### src/rtl/alu16_seq.sv
// alu16_seq: sequences 16-bit ADD HL,rr / INC rr / DEC rr / ADD SP,e8
// over the shared 8-bit ALU as a low-byte pass followed by a high-byte pass.

package alu16_seq_pkg;
  typedef enum logic [2:0] {
    alu_NOP = 3'd0,
    alu_ADD = 3'd1,
    alu_ADC = 3'd2,
    alu_INC = 3'd3,
    alu_DEC = 3'd4,
    alu_B   = 3'd5
  } alu_op_t;
endpackage

module alu16_seq
  import alu16_seq_pkg::*;
#(
  parameter bit INCDEC_SHORT = 1'b0
) (
  input  logic          clk,
  input  logic          rst_b,
  input  logic          start,
  input  logic [1:0]    op_sel,
  input  logic [15:0]   opnd_a,
  input  logic [15:0]   opnd_b,
  input  logic [3:0]    flags_in,
  output logic          busy,
  output logic          done,
  output logic [15:0]   result,
  output logic [3:0]    flags_out,
  output logic [7:0]    alu_op_A,
  output logic [7:0]    alu_op_B,
  output alu_op_t       alu_op_code,
  output logic [3:0]    alu_curr_flags,
  input  logic [7:0]    alu_res_in,
  input  logic [3:0]    alu_flags_in
);

  localparam logic [1:0] OP_ADD_HL = 2'b00;
  localparam logic [1:0] OP_INC16  = 2'b01;
  localparam logic [1:0] OP_DEC16  = 2'b10;
  localparam logic [1:0] OP_ADD_SP = 2'b11;

  typedef enum logic [1:0] {S_IDLE, S_LO, S_HI, S_DONE} state_t;

  state_t      state, state_n;
  logic [1:0]  op_q;
  logic [15:0] a_q;
  logic [15:0] b_q;
  logic [3:0]  flags_q;
  logic        carry_q;   // carry out of the LO pass (or INC/DEC borrow/overflow)
  logic        lo_h_q;    // half-carry of the LO pass, reported by ADD SP,e8
  logic        lo_carry;
  logic        is_incdec;
  logic        take_short;

  // Z and N from the ALU are never reported; 16-bit Z/N come from the rules below.
  logic unused_alu_zn;
  assign unused_alu_zn = ^alu_flags_in[3:2];

  assign is_incdec = (op_q == OP_INC16) || (op_q == OP_DEC16);

  // Carry out of the LO pass: INC wraps when the low byte becomes 00, DEC when it was 00.
  always_comb begin
    lo_carry = alu_flags_in[0];
    if (op_q == OP_INC16)      lo_carry = (alu_res_in == 8'h00);
    else if (op_q == OP_DEC16) lo_carry = (a_q[7:0] == 8'h00);
  end

  assign take_short = INCDEC_SHORT && is_incdec && !lo_carry;

  // Next-state and ALU drive for the current pass.
  always_comb begin
    state_n        = state;
    alu_op_code    = alu_NOP;
    alu_op_A       = 8'h00;
    alu_op_B       = 8'h00;
    alu_curr_flags = flags_q;
    busy           = 1'b0;
    done           = 1'b0;
    unique case (state)
      S_IDLE: begin
        if (start) state_n = S_LO;
      end
      S_LO: begin
        busy = 1'b1;
        unique case (op_q)
          OP_INC16: begin
            alu_op_code = alu_INC;
            alu_op_B    = a_q[7:0];
          end
          OP_DEC16: begin
            alu_op_code = alu_DEC;
            alu_op_B    = a_q[7:0];
          end
          default: begin
            alu_op_code = alu_ADD;
            alu_op_A    = a_q[7:0];
            alu_op_B    = b_q[7:0];
          end
        endcase
        state_n = take_short ? S_DONE : S_HI;
      end
      S_HI: begin
        busy = 1'b1;
        unique case (op_q)
          OP_ADD_HL: begin
            alu_op_code       = alu_ADC;
            alu_op_A          = a_q[15:8];
            alu_op_B          = b_q[15:8];
            alu_curr_flags[0] = carry_q;
          end
          OP_ADD_SP: begin
            alu_op_code       = alu_ADC;
            alu_op_A          = a_q[15:8];
            alu_op_B          = {8{b_q[7]}};
            alu_curr_flags[0] = carry_q;
          end
          OP_INC16: begin
            alu_op_code = carry_q ? alu_INC : alu_B;
            alu_op_B    = a_q[15:8];
          end
          default: begin
            alu_op_code = carry_q ? alu_DEC : alu_B;
            alu_op_B    = a_q[15:8];
          end
        endcase
        state_n = S_DONE;
      end
      S_DONE: begin
        done    = 1'b1;
        state_n = S_IDLE;
      end
      default: state_n = S_IDLE;
    endcase
  end

  // State register, operand latch and per-pass result/flag capture.
  always_ff @(posedge clk) begin
    if (!rst_b) begin
      state     <= S_IDLE;
      op_q      <= 2'b00;
      a_q       <= 16'h0000;
      b_q       <= 16'h0000;
      flags_q   <= 4'h0;
      carry_q   <= 1'b0;
      lo_h_q    <= 1'b0;
      result    <= 16'h0000;
      flags_out <= 4'h0;
    end else begin
      state <= state_n;
      unique case (state)
        S_IDLE: begin
          if (start) begin
            op_q    <= op_sel;
            a_q     <= opnd_a;
            b_q     <= opnd_b;
            flags_q <= flags_in;
          end
        end
        S_LO: begin
          result[7:0] <= alu_res_in;
          carry_q     <= lo_carry;
          lo_h_q      <= alu_flags_in[1];
          if (take_short) begin
            result[15:8] <= a_q[15:8];
            flags_out    <= flags_q;
          end
        end
        S_HI: begin
          result[15:8] <= alu_res_in;
          unique case (op_q)
            OP_ADD_HL: flags_out <= {flags_q[3], 1'b0, alu_flags_in[1], alu_flags_in[0]};
            OP_ADD_SP: flags_out <= {2'b00, lo_h_q, carry_q};
            default:   flags_out <= flags_q;
          endcase
        end
        default: ;
      endcase
    end
  end

endmodule
### config.mk
export PLATFORM = asap7
export DESIGN_NAME = alu16_seq
export DESIGN_NICKNAME = d
export VERILOG_FILES = /design/src/rtl/alu16_seq.sv
export SDC_FILE = /design/constraint.sdc
export NUM_CORES = 1
export LEC_CHECK = 0
export BUFFER_PORTS_ARGS = -buffer_cell BUFx2_ASAP7_75t_R
export CAP_MARGIN = 10
export CORE_MARGIN = 1
export CORE_UTILIZATION = 30
export CORNER = TC
export CTS_CLUSTER_SIZE = 20
export DETAILED_ROUTE_END_ITERATION = 8
export PLACE_DENSITY = 0.61
export RECOVER_POWER = 50
export SLEW_MARGIN = 30
export SYNTH_ARGS = -nofsm -noshare
export SYNTH_HDL_FRONTEND = slang
export SYNTH_SLANG_ARGS = --single-unit
### constraint.sdc
# times in ps, capacitances in fF
create_clock -name clk -period 640 [get_ports clk]
set_input_delay 128 -clock clk [delete_from_list [all_inputs] [get_ports clk]]
set_output_delay 128 -clock clk [all_outputs]
set_load 2 [all_outputs]
# [Yosys cells after proc, flatten, opt, wreduce, memory -nomap -nowiden]
# Index checks and enable logic that the tools add are counted.
[op_classes] reduce_logical=8 muxes=20 eq_ne=7
[op_table] op="8-bit one-hot mux with 2 select lines" n=3
[op_table] op="8-bit two-way mux" n=3
[op_table] op="3-bit one-hot mux with 2 select lines" n=3
[op_table] op="8-bit zero test" n=2
[op_table] op="2-bit equality test, second input constant" n=4
[op_table] op="2-bit one-hot mux with 4 select lines" n=1
[op_table] op="4-bit one-hot mux with 2 select lines" n=1
[op_table] op="1-bit two-way mux" n=7
[op_table] op="2-bit OR reduction" n=3
[op_table] op="2-bit by 1-bit equality test with 1-bit output, second input constant" n=2
[op_table] op="2-bit zero test" n=2
[op_table] op="3-bit two-way mux" n=1
[op_table] op="2-bit two-way mux" n=1
[op_table] op="2-bit != test, second input constant" n=1
[op_table] op="2-bit AND reduction" n=1
[totals] input_bits=53 reg_bits=62

# [Logic depth before layout (Yosys ltp)]
# Gate-level depths: netlist of run 1.
[depth] ltp_word=4 ltp_mapped=6 ltp_nobuf=4

# [Worst setup path after synthesis of run 1]
# No wires, ideal clock.
[synth_timing] path_type="register to output" from="register op_q[1]" to="output port alu_op_A[0]" n_path_buf=2 slack_ps=301.8 stages_incl_launch_ff=6 arrival_time_ps=210.2 t_required_ps=512.0 cell_sequence="DFFHQNx1 -> BUFx3 -> XOR2x2 -> BUFx3 -> OR3x1 -> OAI22x1"
[synth_via] elab_chain_len=4 elab_cells_between_ends=9 cone_classes="eq/ne: 3; mux: 3; reduce/logical: 3"
[synth_rtl] element="from (decl)" line_no="47" text="logic [1:0] op_q;"
[synth_rtl] element="from (signal assigned)" line_no="155" text="op_q <= op_sel;"
[synth_rtl] element="2-bit equality test (tied with other cells)" line_no="106" text="unique case (op_q)"
[synth_rtl] element="2-bit OR reduction (no source line)"
[synth_rtl] element="8-bit two-way mux, on equally long branches" line_no="106, 87"
[synth_rtl] element="8-bit one-hot mux with 2 select lines *" line_no="81" text="unique case (state)"
[synth_rtl] element="to (decl)" line_no="31" text="output logic [7:0] alu_op_A,"
# Mark *: on every way between the ends. The rest lies on a longest branch, timed or not.

# [Final worst setup path of run 1]
[layout_timing] from="register state[0]" to="output port alu_op_B[5]"
[layout_via] elab_chain_len=2 elab_cells_between_ends=3 cone_classes="eq/ne: 2; mux: 1"
[layout_rtl] element="from (decl)" line_no="46" text="state_t state, state_n;"
[layout_rtl] element="from (signal assigned)" line_no="151" text="state <= state_n;"
[layout_rtl] element="2-bit equality test or 2-bit by 1-bit equality test with 1-bit output (tied branches)" line_no="81"
[layout_rtl] element="8-bit one-hot mux with 2 select lines *" line_no="81"
[layout_rtl] element="to (decl)" line_no="32" text="output logic [7:0] alu_op_B,"
# Marks and branches as above.

==> results of run 1 <==
==> layout by cell type (no fill, tap or decap) <==
| cell | synthesis | final |
|---|---|---|
| AOI221x1 | 1 | 1 |
| AO32x1 | 3 | 3 |
| BUFx2 | 21 | 96 |
| AND3x1 | 4 | 4 |
| NOR2x1 | 1 | 1 |
| AND4x1 | 5 | 5 |
| OAI21x1 | 6 | 6 |
| OR2x2 | 1 | 1 |
| NAND2x1 | 46 | 46 |
| OAI22x1 | 10 | 10 |
| OA211x2 | 57 | 57 |
| XNOR2x2 | 1 | 1 |
| BUFx6f | 2 | 1 |
| AOI21x1 | 2 | 2 |
| OA21x2 | 2 | 2 |
| OA222x2 | 4 | 4 |
| XOR2x2 | 1 | 1 |
| AND2x2 | 13 | 13 |
| BUFx10 | 0 | 1 |
| DFFHQNx1 | 62 | 62 |
| AOI211x1 | 1 | 1 |
| BUFx4f | 0 | 3 |
| NAND2x2 | 1 | 1 |
| INVx1 | 34 | 36 |
| OR3x1 | 20 | 20 |
| AO222x2 | 5 | 5 |
| BUFx4 | 0 | 9 |
| AO21x1 | 8 | 8 |
| OR4x1 | 3 | 3 |
==> worst min-delay path by stage <==
stage / end / slack [ps]
2_1_floorplan: flags_out[0] / 64
4_1_cts: flags_out[0] / 68
6_report: flags_out[0] / 68
5_1_grt: flags_out[0] / 72
3_5_place_dp: flags_out[0] / 67
3_3_place_gp: flags_out[0] / 67
==> metrics by stage <==
| stage | setup slack (ps) | total power [W] | utilization (%) |
|---|---|---|---|
| 2_1_floorplan | 302 | 0.000198 | - |
| 3_3_place_gp | 179 | 0.000213 | 35.5 |
| 3_5_place_dp | 174 | 0.000213 | 35.5 |
| 4_1_cts | 105 | 0.000291 | 36.6 |
| 5_1_grt | 52.2 | 0.000298 | 36.5 |
| 6_report | 73.3 | 0.000289 | 36.5 |
==> power by group through the flow <==
stage / Clock [W] / Combinational, W / Sequential (W)
after floorplan: 0 / 0.0000572 / 0.000141
after global placement: 0 / 0.0000687 / 0.000144
after detailed placement: 0 / 0.0000691 / 0.000144
after CTS: 0.0000818 / 0.0000695 / 0.000140
after global routing: 0.0000855 / 0.0000727 / 0.000140
final: 0.0000805 / 0.0000690 / 0.000139
==> layer usage <==
metal | GRT usage, % | wire (um) | vias up
M7 | 0 | 0 | -
M6 | 0 | 0 | 0
M5 | 2.33 | 47 | 0
M4 | 3.50 | 126 | 42
M3 | 11.1 | 437 | 228
M2 | 14.7 | 411 | 1752
M1 | - | - | 1300
==> flip-flops by register name, summed over array words and instances, names as in the netlist <==
name       flops
a_q           16
b_q           16
result        16
flags_out      4
flags_q        4
op_q           2
state          2
carry_q        1
lo_h_q         1
==> cells by family (layout without fill, tap and decap cells) <==
| family | count (synthesis) | in the layout | synth area share (%) |
|---|---|---|---|
| compound gates | 99 | 99 | 28.4 |
| xor+xnor | 2 | 2 | 0.743 |
| buf+inv | 67 | 146 | 9.56 |
| flops | 62 | 62 | 41.9 |
| simple gates | 94 | 94 | 19.5 |
==> worst reg2reg max path, stage by stage (launching register included) <==
cell	delay (ps)
DFFHQNx1	97
INVx1	70
OR3x1	114
BUFx6f	73
NAND2x1	38
OA211x2	29
==> cell type report <==
cell class | instances | area [um2] | share of cell area (%)
timing repair buffer | 96 | 7.07 | 13.7
inverter | 36 | 1.57 | 3.04
clock buffer | 14 | 1.55 | 2.98
sequential | 62 | 18.1 | 34.9
multi-input combinational | 195 | 21.0 | 40.5
tap | 88 | 2.57 | 4.95
==> metrics.csv, run 1 <==
stage,metric,value,unit
setup_path,Setup crit start,state[0],
timing,setup TNS,0,ps
synth,top-area cell type share of the netlist area,41.9,%
setup_path,CP bufs+invs,2,
timing,Period minus WS final,567,ps
cells_and_area,layout cell share with drive strength beyond 1,48.4,%
synth,Avg Inst Size Synth,0.133,um2
power,VDD IR max,1.14,mV
synth,cell taking the most area after synthesis,DFFHQNx1,
timing,Worst Tran Pin Value,214,ps
floorplan,io pins,98,
power,Power Density,5580,nW/um2
global_routing,largest net degree at the start of global routing,62,
run_status,status,completed,
floorplan,die area,196,um2
power,NetSw,0.0000841,W
route,Residual DRC,0,
clock_network,Clock transition at path regs,20,ps
setup_path,Critical Path Max Stage Delay,98,ps
placement,Buffers on Ports,95,
clock_network,H-tree levels,3,
timing,Min Hold Slack,67.6,ps
hold_path,Hold Crit Class,register to register,
timing,Final Max Tran Viols,0,
clock_network,TritonCTS buffer count,9,
route,DR WL/cell,2.08,um
power,Clk pwr share,27.9,%
cells_and_area,synth-to-layout area growth,20.0,%
setup_path,flop-to-flop setup slack,208,ps
route,DR iter-0 viols,121,
synth,commonest cells in the synthesized netlist,"62 x DFFHQNx1, 57 x OA211x2, 46 x NAND2x1, 34 x INVx1, 21 x BUFx2",
synth,Yosys cell types,28,
global_routing,remaining global-route overflow,0,
timing,Final Skew,3.96,ps
clock_network,CTS Sinks,62,
synth,most numerous cell in the Yosys netlist,DFFHQNx1,
placement,GPL Wtd Cong,0.549,
timing,Max-slew headroom,33.1,%
setup_path,sequence of cells on the critical path,INVx1 -> NAND2x1 -> OAI22x1 -> AO222x2 -> BUFx2,
power,Static Leakage,44.1,nW
hold_path,Hold Crit Start,flags_out[0],
route,Final ANT Viol Nets,0,
timing,Final Setup Violations,0,
clock_network,worst-skew pair later-pin latency,62,ps
floorplan,Core Region,142,um2
route,Vias per Instance,6.77,
global_routing,gr usage total,6.39,%
timing,max frequency,1760,MHz
floorplan,Die H,14.0,um
timing,unrepaired setup endpoints after global routing,false,
power,Logic pwr share,23.9,%
floorplan,die width,14.0,um
cells_and_area,Nets,453,
setup_path,reg2reg path depth,5,
synth,Synthesized Nets,377,
setup_path,WP depth,5,
synth,"Seq/Total Area, Yosys",41.9,%
placement,placed cell count,477,
setup_path,slowest cell on the critical path,NAND2x1,
clock_network,post-CTS setup buffers,0,
power,Sequential Power Share,48.2,%
synth,ranking of synthesized cells by area,"DFFHQNx1 42%, OA211x2 15%, NAND2x1 9.3%",
cells_and_area,FILL cells,720,
setup_path,Startpoint Class,register,
floorplan,Initial Util,30.5,%
clock_network,CTS tree,done,
synth,cells after synthesis,324,
global_routing,first-pass GRT wire length,1.55,mm
power,Sw Share,29.1,%
power,internal power,0.000205,W
route,final wirelength,1.02,mm
setup_path,critical path class,register to output port,
setup_path,reg2reg end,a_q[15],
timing,fin crit share,88.5,%
clock_network,Bufs on Longest Clock Path,2,
setup_path,WP data arrival,439,ps
route,Pre-antenna DRT Iters,4,
setup_path,"Max FO, Critical Path",15,
hold_path,hold path cells,2,
synth,Synth Flop Type,DFFHQNx1,
cells_and_area,Final Non-Filler Cells,491,
route,number of vias in the routed layout,3322,
setup_path,family with the most delay on the worst path,simple AND/OR/NAND/NOR gates,
run,Max Cap Violations,0,
timing,final hold viol count,0,
cells_and_area,Final Cell Area,51.8,um2
floorplan,row count,44,
synth,Async SR Flop Fraction,0,%
global_routing,vias in the first global route,3064,
clock_network,CTS resizes,0,
clock_network,CTS Hold Bufs,0,
setup_path,RR Startpoint,state[0],
setup_path,Worst Setup End Kind,output port,
setup_path,Critical Path RT,512,ps
synth,synthesized cell area,43.2,um2
synth,synth warn,1,
clock_network,clk root buf,BUFx4,
placement,Post-DP Area,50.3,um2
setup_path,worst setup path end,alu_op_B[5],
cells_and_area,ant diodes,0,
synth,Synth Register Bits,62,
placement,final HPWL from detailed placement,764,um
No activity file was read; power rests on OpenSTA's default activity.
==> inputs of run 2 (changes only) <==
--- a/config.mk
+++ b/config.mk
@@ -5,6 +5,7 @@
 export SDC_FILE = /design/constraint.sdc
 export NUM_CORES = 1
 export LEC_CHECK = 0
+export ABC_AREA = 1
 export BUFFER_PORTS_ARGS = -buffer_cell BUFx2_ASAP7_75t_R
 export CAP_MARGIN = 10
 export CORE_MARGIN = 1
==> run 2 against run 1 <==
Against the previous run:
- utilization rose by 0.36 points
- critical path depth rose by 2
- sequential cell count did not move
- register-to-register slack improved by 57 ps
- largest power group unchanged
- worst hold slack improved by 0.73 ps
- non-clock buffer count rose by 3
- synthesized cell count rose by 8.3%
- largest cell class unchanged
- clock-buffer cell count rose by 1
- clock skew fell by 0.75 ps
- highest routed layer unchanged
==> metrics.csv, run 2 <==
stage,metric,value,unit,change
timing,setup TNS,0,ps,unchanged
clock_network,TritonCTS buffer count,9,,unchanged
timing,Final Setup Violations,0,,unchanged
placement,DP Worst Slack,194,ps,+20.0 ps
route,Residual DRC,0,,unchanged
floorplan,io pins,98,,unchanged
clock_network,post-CTS setup buffers,0,,unchanged
synth,fraction of the mapped netlist area in adder cells,0,%,unchanged
clock_network,CTS Hold Bufs,0,,unchanged
synth,simple-gate share of the synthesized area,13.7,%,-5.7 points
floorplan,Initial Util,30.8,%,+0.40 points
setup_path,slowest cell on the critical path,INVx1,,
global_routing,remaining global-route overflow,0,,unchanged
floorplan,die width,14.4,um,+3.1%
setup_path,WP data arrival,412,ps,-26 ps
synth,cells after synthesis,351,,+8.3%
hold_path,Hold Crit Class,register to register,,
placement,Buffers on Ports,95,,unchanged
setup_path,Worst Setup End Kind,output port,,
power,Power Density,5280,nW/um2,-5.3%
setup_path,Startpoint Class,register,,
synth,largest family of logic cells by synthesized area,compound AO/OA/AOI/OAI gates,,
route,DR WL/cell,1.94,um,-6.8%
timing,Max-slew headroom,31.9,%,-1.3 points
floorplan,die area,208,um2,+6.3%
global_routing,vias in the first global route,3250,,+6.1%
clock_network,worst-skew pair later-pin latency,60,ps,-2 ps
clock_network,H-tree levels,3,,unchanged
route,Pre-antenna DRT Iters,5,,+1
clock_network,CTS Sinks,62,,unchanged
synth,commonest cells in the synthesized netlist,"86 x OA21x2, 62 x DFFHQNx1, 36 x AOI21x1, 32 x INVx1, 26 x NOR2x1",,
setup_path,critical path class,register to output port,,
timing,fin crit share,84.4,%,-4.1 points
synth,cell taking the most area after synthesis,DFFHQNx1,,
timing,final hold viol count,0,,unchanged
timing,unrepaired setup endpoints after global routing,false,,
cells_and_area,Nets,487,,+7.5%
route,Final ANT Viol Nets,0,,unchanged
cells_and_area,ant diodes,0,,unchanged
run,Max Cap Violations,0,,unchanged
setup_path,Critical Path RT,512,ps,about the same
clock_network,Bufs on Longest Clock Path,2,,unchanged
clock_network,CTS tree,done,,
global_routing,first-pass GRT wire length,1.60,mm,+3.4%
synth,Synth Register Bits,62,,unchanged
setup_path,family with the most delay on the worst path,buffers and inverters,,
cells_and_area,most frequent cells in the layout,"99 x BUFx2, 86 x OA21x2, 62 x DFFHQNx1",,
clock_network,Clock transition at path regs,20,ps,about the same
timing,"Worst Setup Slack, final",99.6,ps,+26.2 ps
synth,top-area cell type share of the netlist area,39.0,%,-2.9 points
synth,Synth Flop Type,DFFHQNx1,,
synth,Async SR Flop Fraction,0,%,unchanged
route,DR iter-0 viols,54,,-55%
placement,GPL Wtd Cong,0.545,,-0.58%
setup_path,Critical Path Max Stage Delay,112,ps,+14 ps
route,number of vias in the routed layout,3276,,-1.4%
cells_and_area,layout cell share with drive strength beyond 1,49.8,%,+1.4 points
synth,Avg Inst Size Synth,0.132,um2,-0.90%
power,Static Leakage,48.7,nW,+10%
route,final wirelength,1.03,mm,+0.20%
synth,XOR/XNOR Fraction of Synth Area,0.346,%,-0.40 points
global_routing,largest net degree at the start of global routing,52,,-16%
floorplan,row count,45,,+2.3%
setup_path,sequence of cells on the critical path,INVx1 -> NOR2x2 -> INVx1 -> NOR2x1 -> OAI21x1 -> NAND3x1 -> BUFx2,,
timing,Final Skew,3.20,ps,-0.755 ps
cells_and_area,top flop regs,"a_q x16, b_q x16, result x16",,
cells_and_area,FILL cells,745,,+3.5%
placement,final HPWL from detailed placement,777,um,+1.7%
synth,Synthesized Nets,404,,+7.2%
placement,placed cell count,511,,+7.1%
power,VDD IR max,1.13,mV,-0.91%
floorplan,Core Region,150,um2,+6.0%
synth,most numerous cell in the Yosys netlist,OA21x2,,
timing,Worst Tran Pin Value,218,ps,+4.11 ps
floorplan,Die H,14.4,um,+3.1%
cells_and_area,synth-to-layout area growth,19.6,%,
synth,ranking of synthesized cells by area,"DFFHQNx1 39%, OA21x2 19%, AOI21x1 9.1%",,
run_status,status,completed,,
clock_network,clk root buf,BUFx4,,
timing,Period minus WS final,540,ps,-26.2 ps
synth,synthesized cell area,46.4,um2,+7.4%
cells_and_area,Final Non-Filler Cells,528,,+7.5%
synth,synth warn,1,,unchanged
clock_network,CTS resizes,0,,unchanged
setup_path,CP dominant cell by count,INVx1,,
setup_path,"Max FO, Critical Path",25,,+10
cells_and_area,"commonest non-fill, non-tap cell in the layout",BUFx2,,
setup_path,CP bufs+invs,3,,+1
timing,Final Max Tran Viols,0,,unchanged
synth,"Seq/Total Area, Yosys",39.0,%,-2.9 points
timing,max frequency,1850,MHz,+4.9%
synth,compound-cell area share of the yosys netlist,37.4,%,+9.1 points
global_routing,gr usage total,6.12,%,-0.28 points
synth,Yosys cell types,29,,+3.6%
route,Vias per Instance,6.20,,-8.3%
run 2: path summary, 6_finish.rpt:
check	start	end	slack, ps	depth (start not counted)
hold / removal	result[8]	result[8]	68	2
setup / recovery	state[1]	alu_op_B[3]	100	7
setup reg to reg	state[0]	a_q[13]	265	5
hold reg to reg	result[8]	result[8]	68	2
run 2: kinds of logic (layout without fill, tap and decap cells):
family	after synthesis	in the layout
buffers and inverters	66	153
DFF	62	62
xor gates and xnor gates	1	1
AOI/OAI and AO/OA	159	159
and+or+nand+nor	63	63
run 2: tightest hold or removal path: cells and delay by family (launching register included):
kind            cells  cell delay (ps)
compound gates      1               24
buf+inv             1               10
flops               1               49
run 2: area by class of cell:
| cell class | count | area, um2 | share of cell area, % |
|---|---|---|---|
| timing repair buffer | 99 | 7.61 | 13.7 |
| clock buffer | 15 | 1.57 | 2.84 |
| inverter | 39 | 1.78 | 3.21 |
| sequential | 62 | 18.1 | 32.6 |
| multi-input combinational | 223 | 23.8 | 42.9 |
| tap | 90 | 2.62 | 4.73 |
run 2: stage by stage:
stage               power, W  util, %  area (um2)  hold slack [ps]
floorplan           0.000204        -        46.3             64.6
global placement    0.000217     35.6        53.5             67.2
detailed placement  0.000218     35.6        53.5             68.0
CTS                 0.000295     36.7        55.1             68.5
global route        0.000303     36.9        55.4             70.4
finish              0.000293     36.9        55.4             68.3
run 2: where the power goes:
part           internal [W]  switching (W)
sequential         0.000129     0.00000874
clock             0.0000419      0.0000384
combinational     0.0000337      0.0000408
total              0.000205      0.0000880
run 2: layer usage:
layer / GRT usage (%) / wire length, um
M2: 13.8 / 438
M3: 11.2 / 449
M4: 2.70 / 88
M5: 2.32 / 49
M6: 0 / 0
M7: 0 / 0
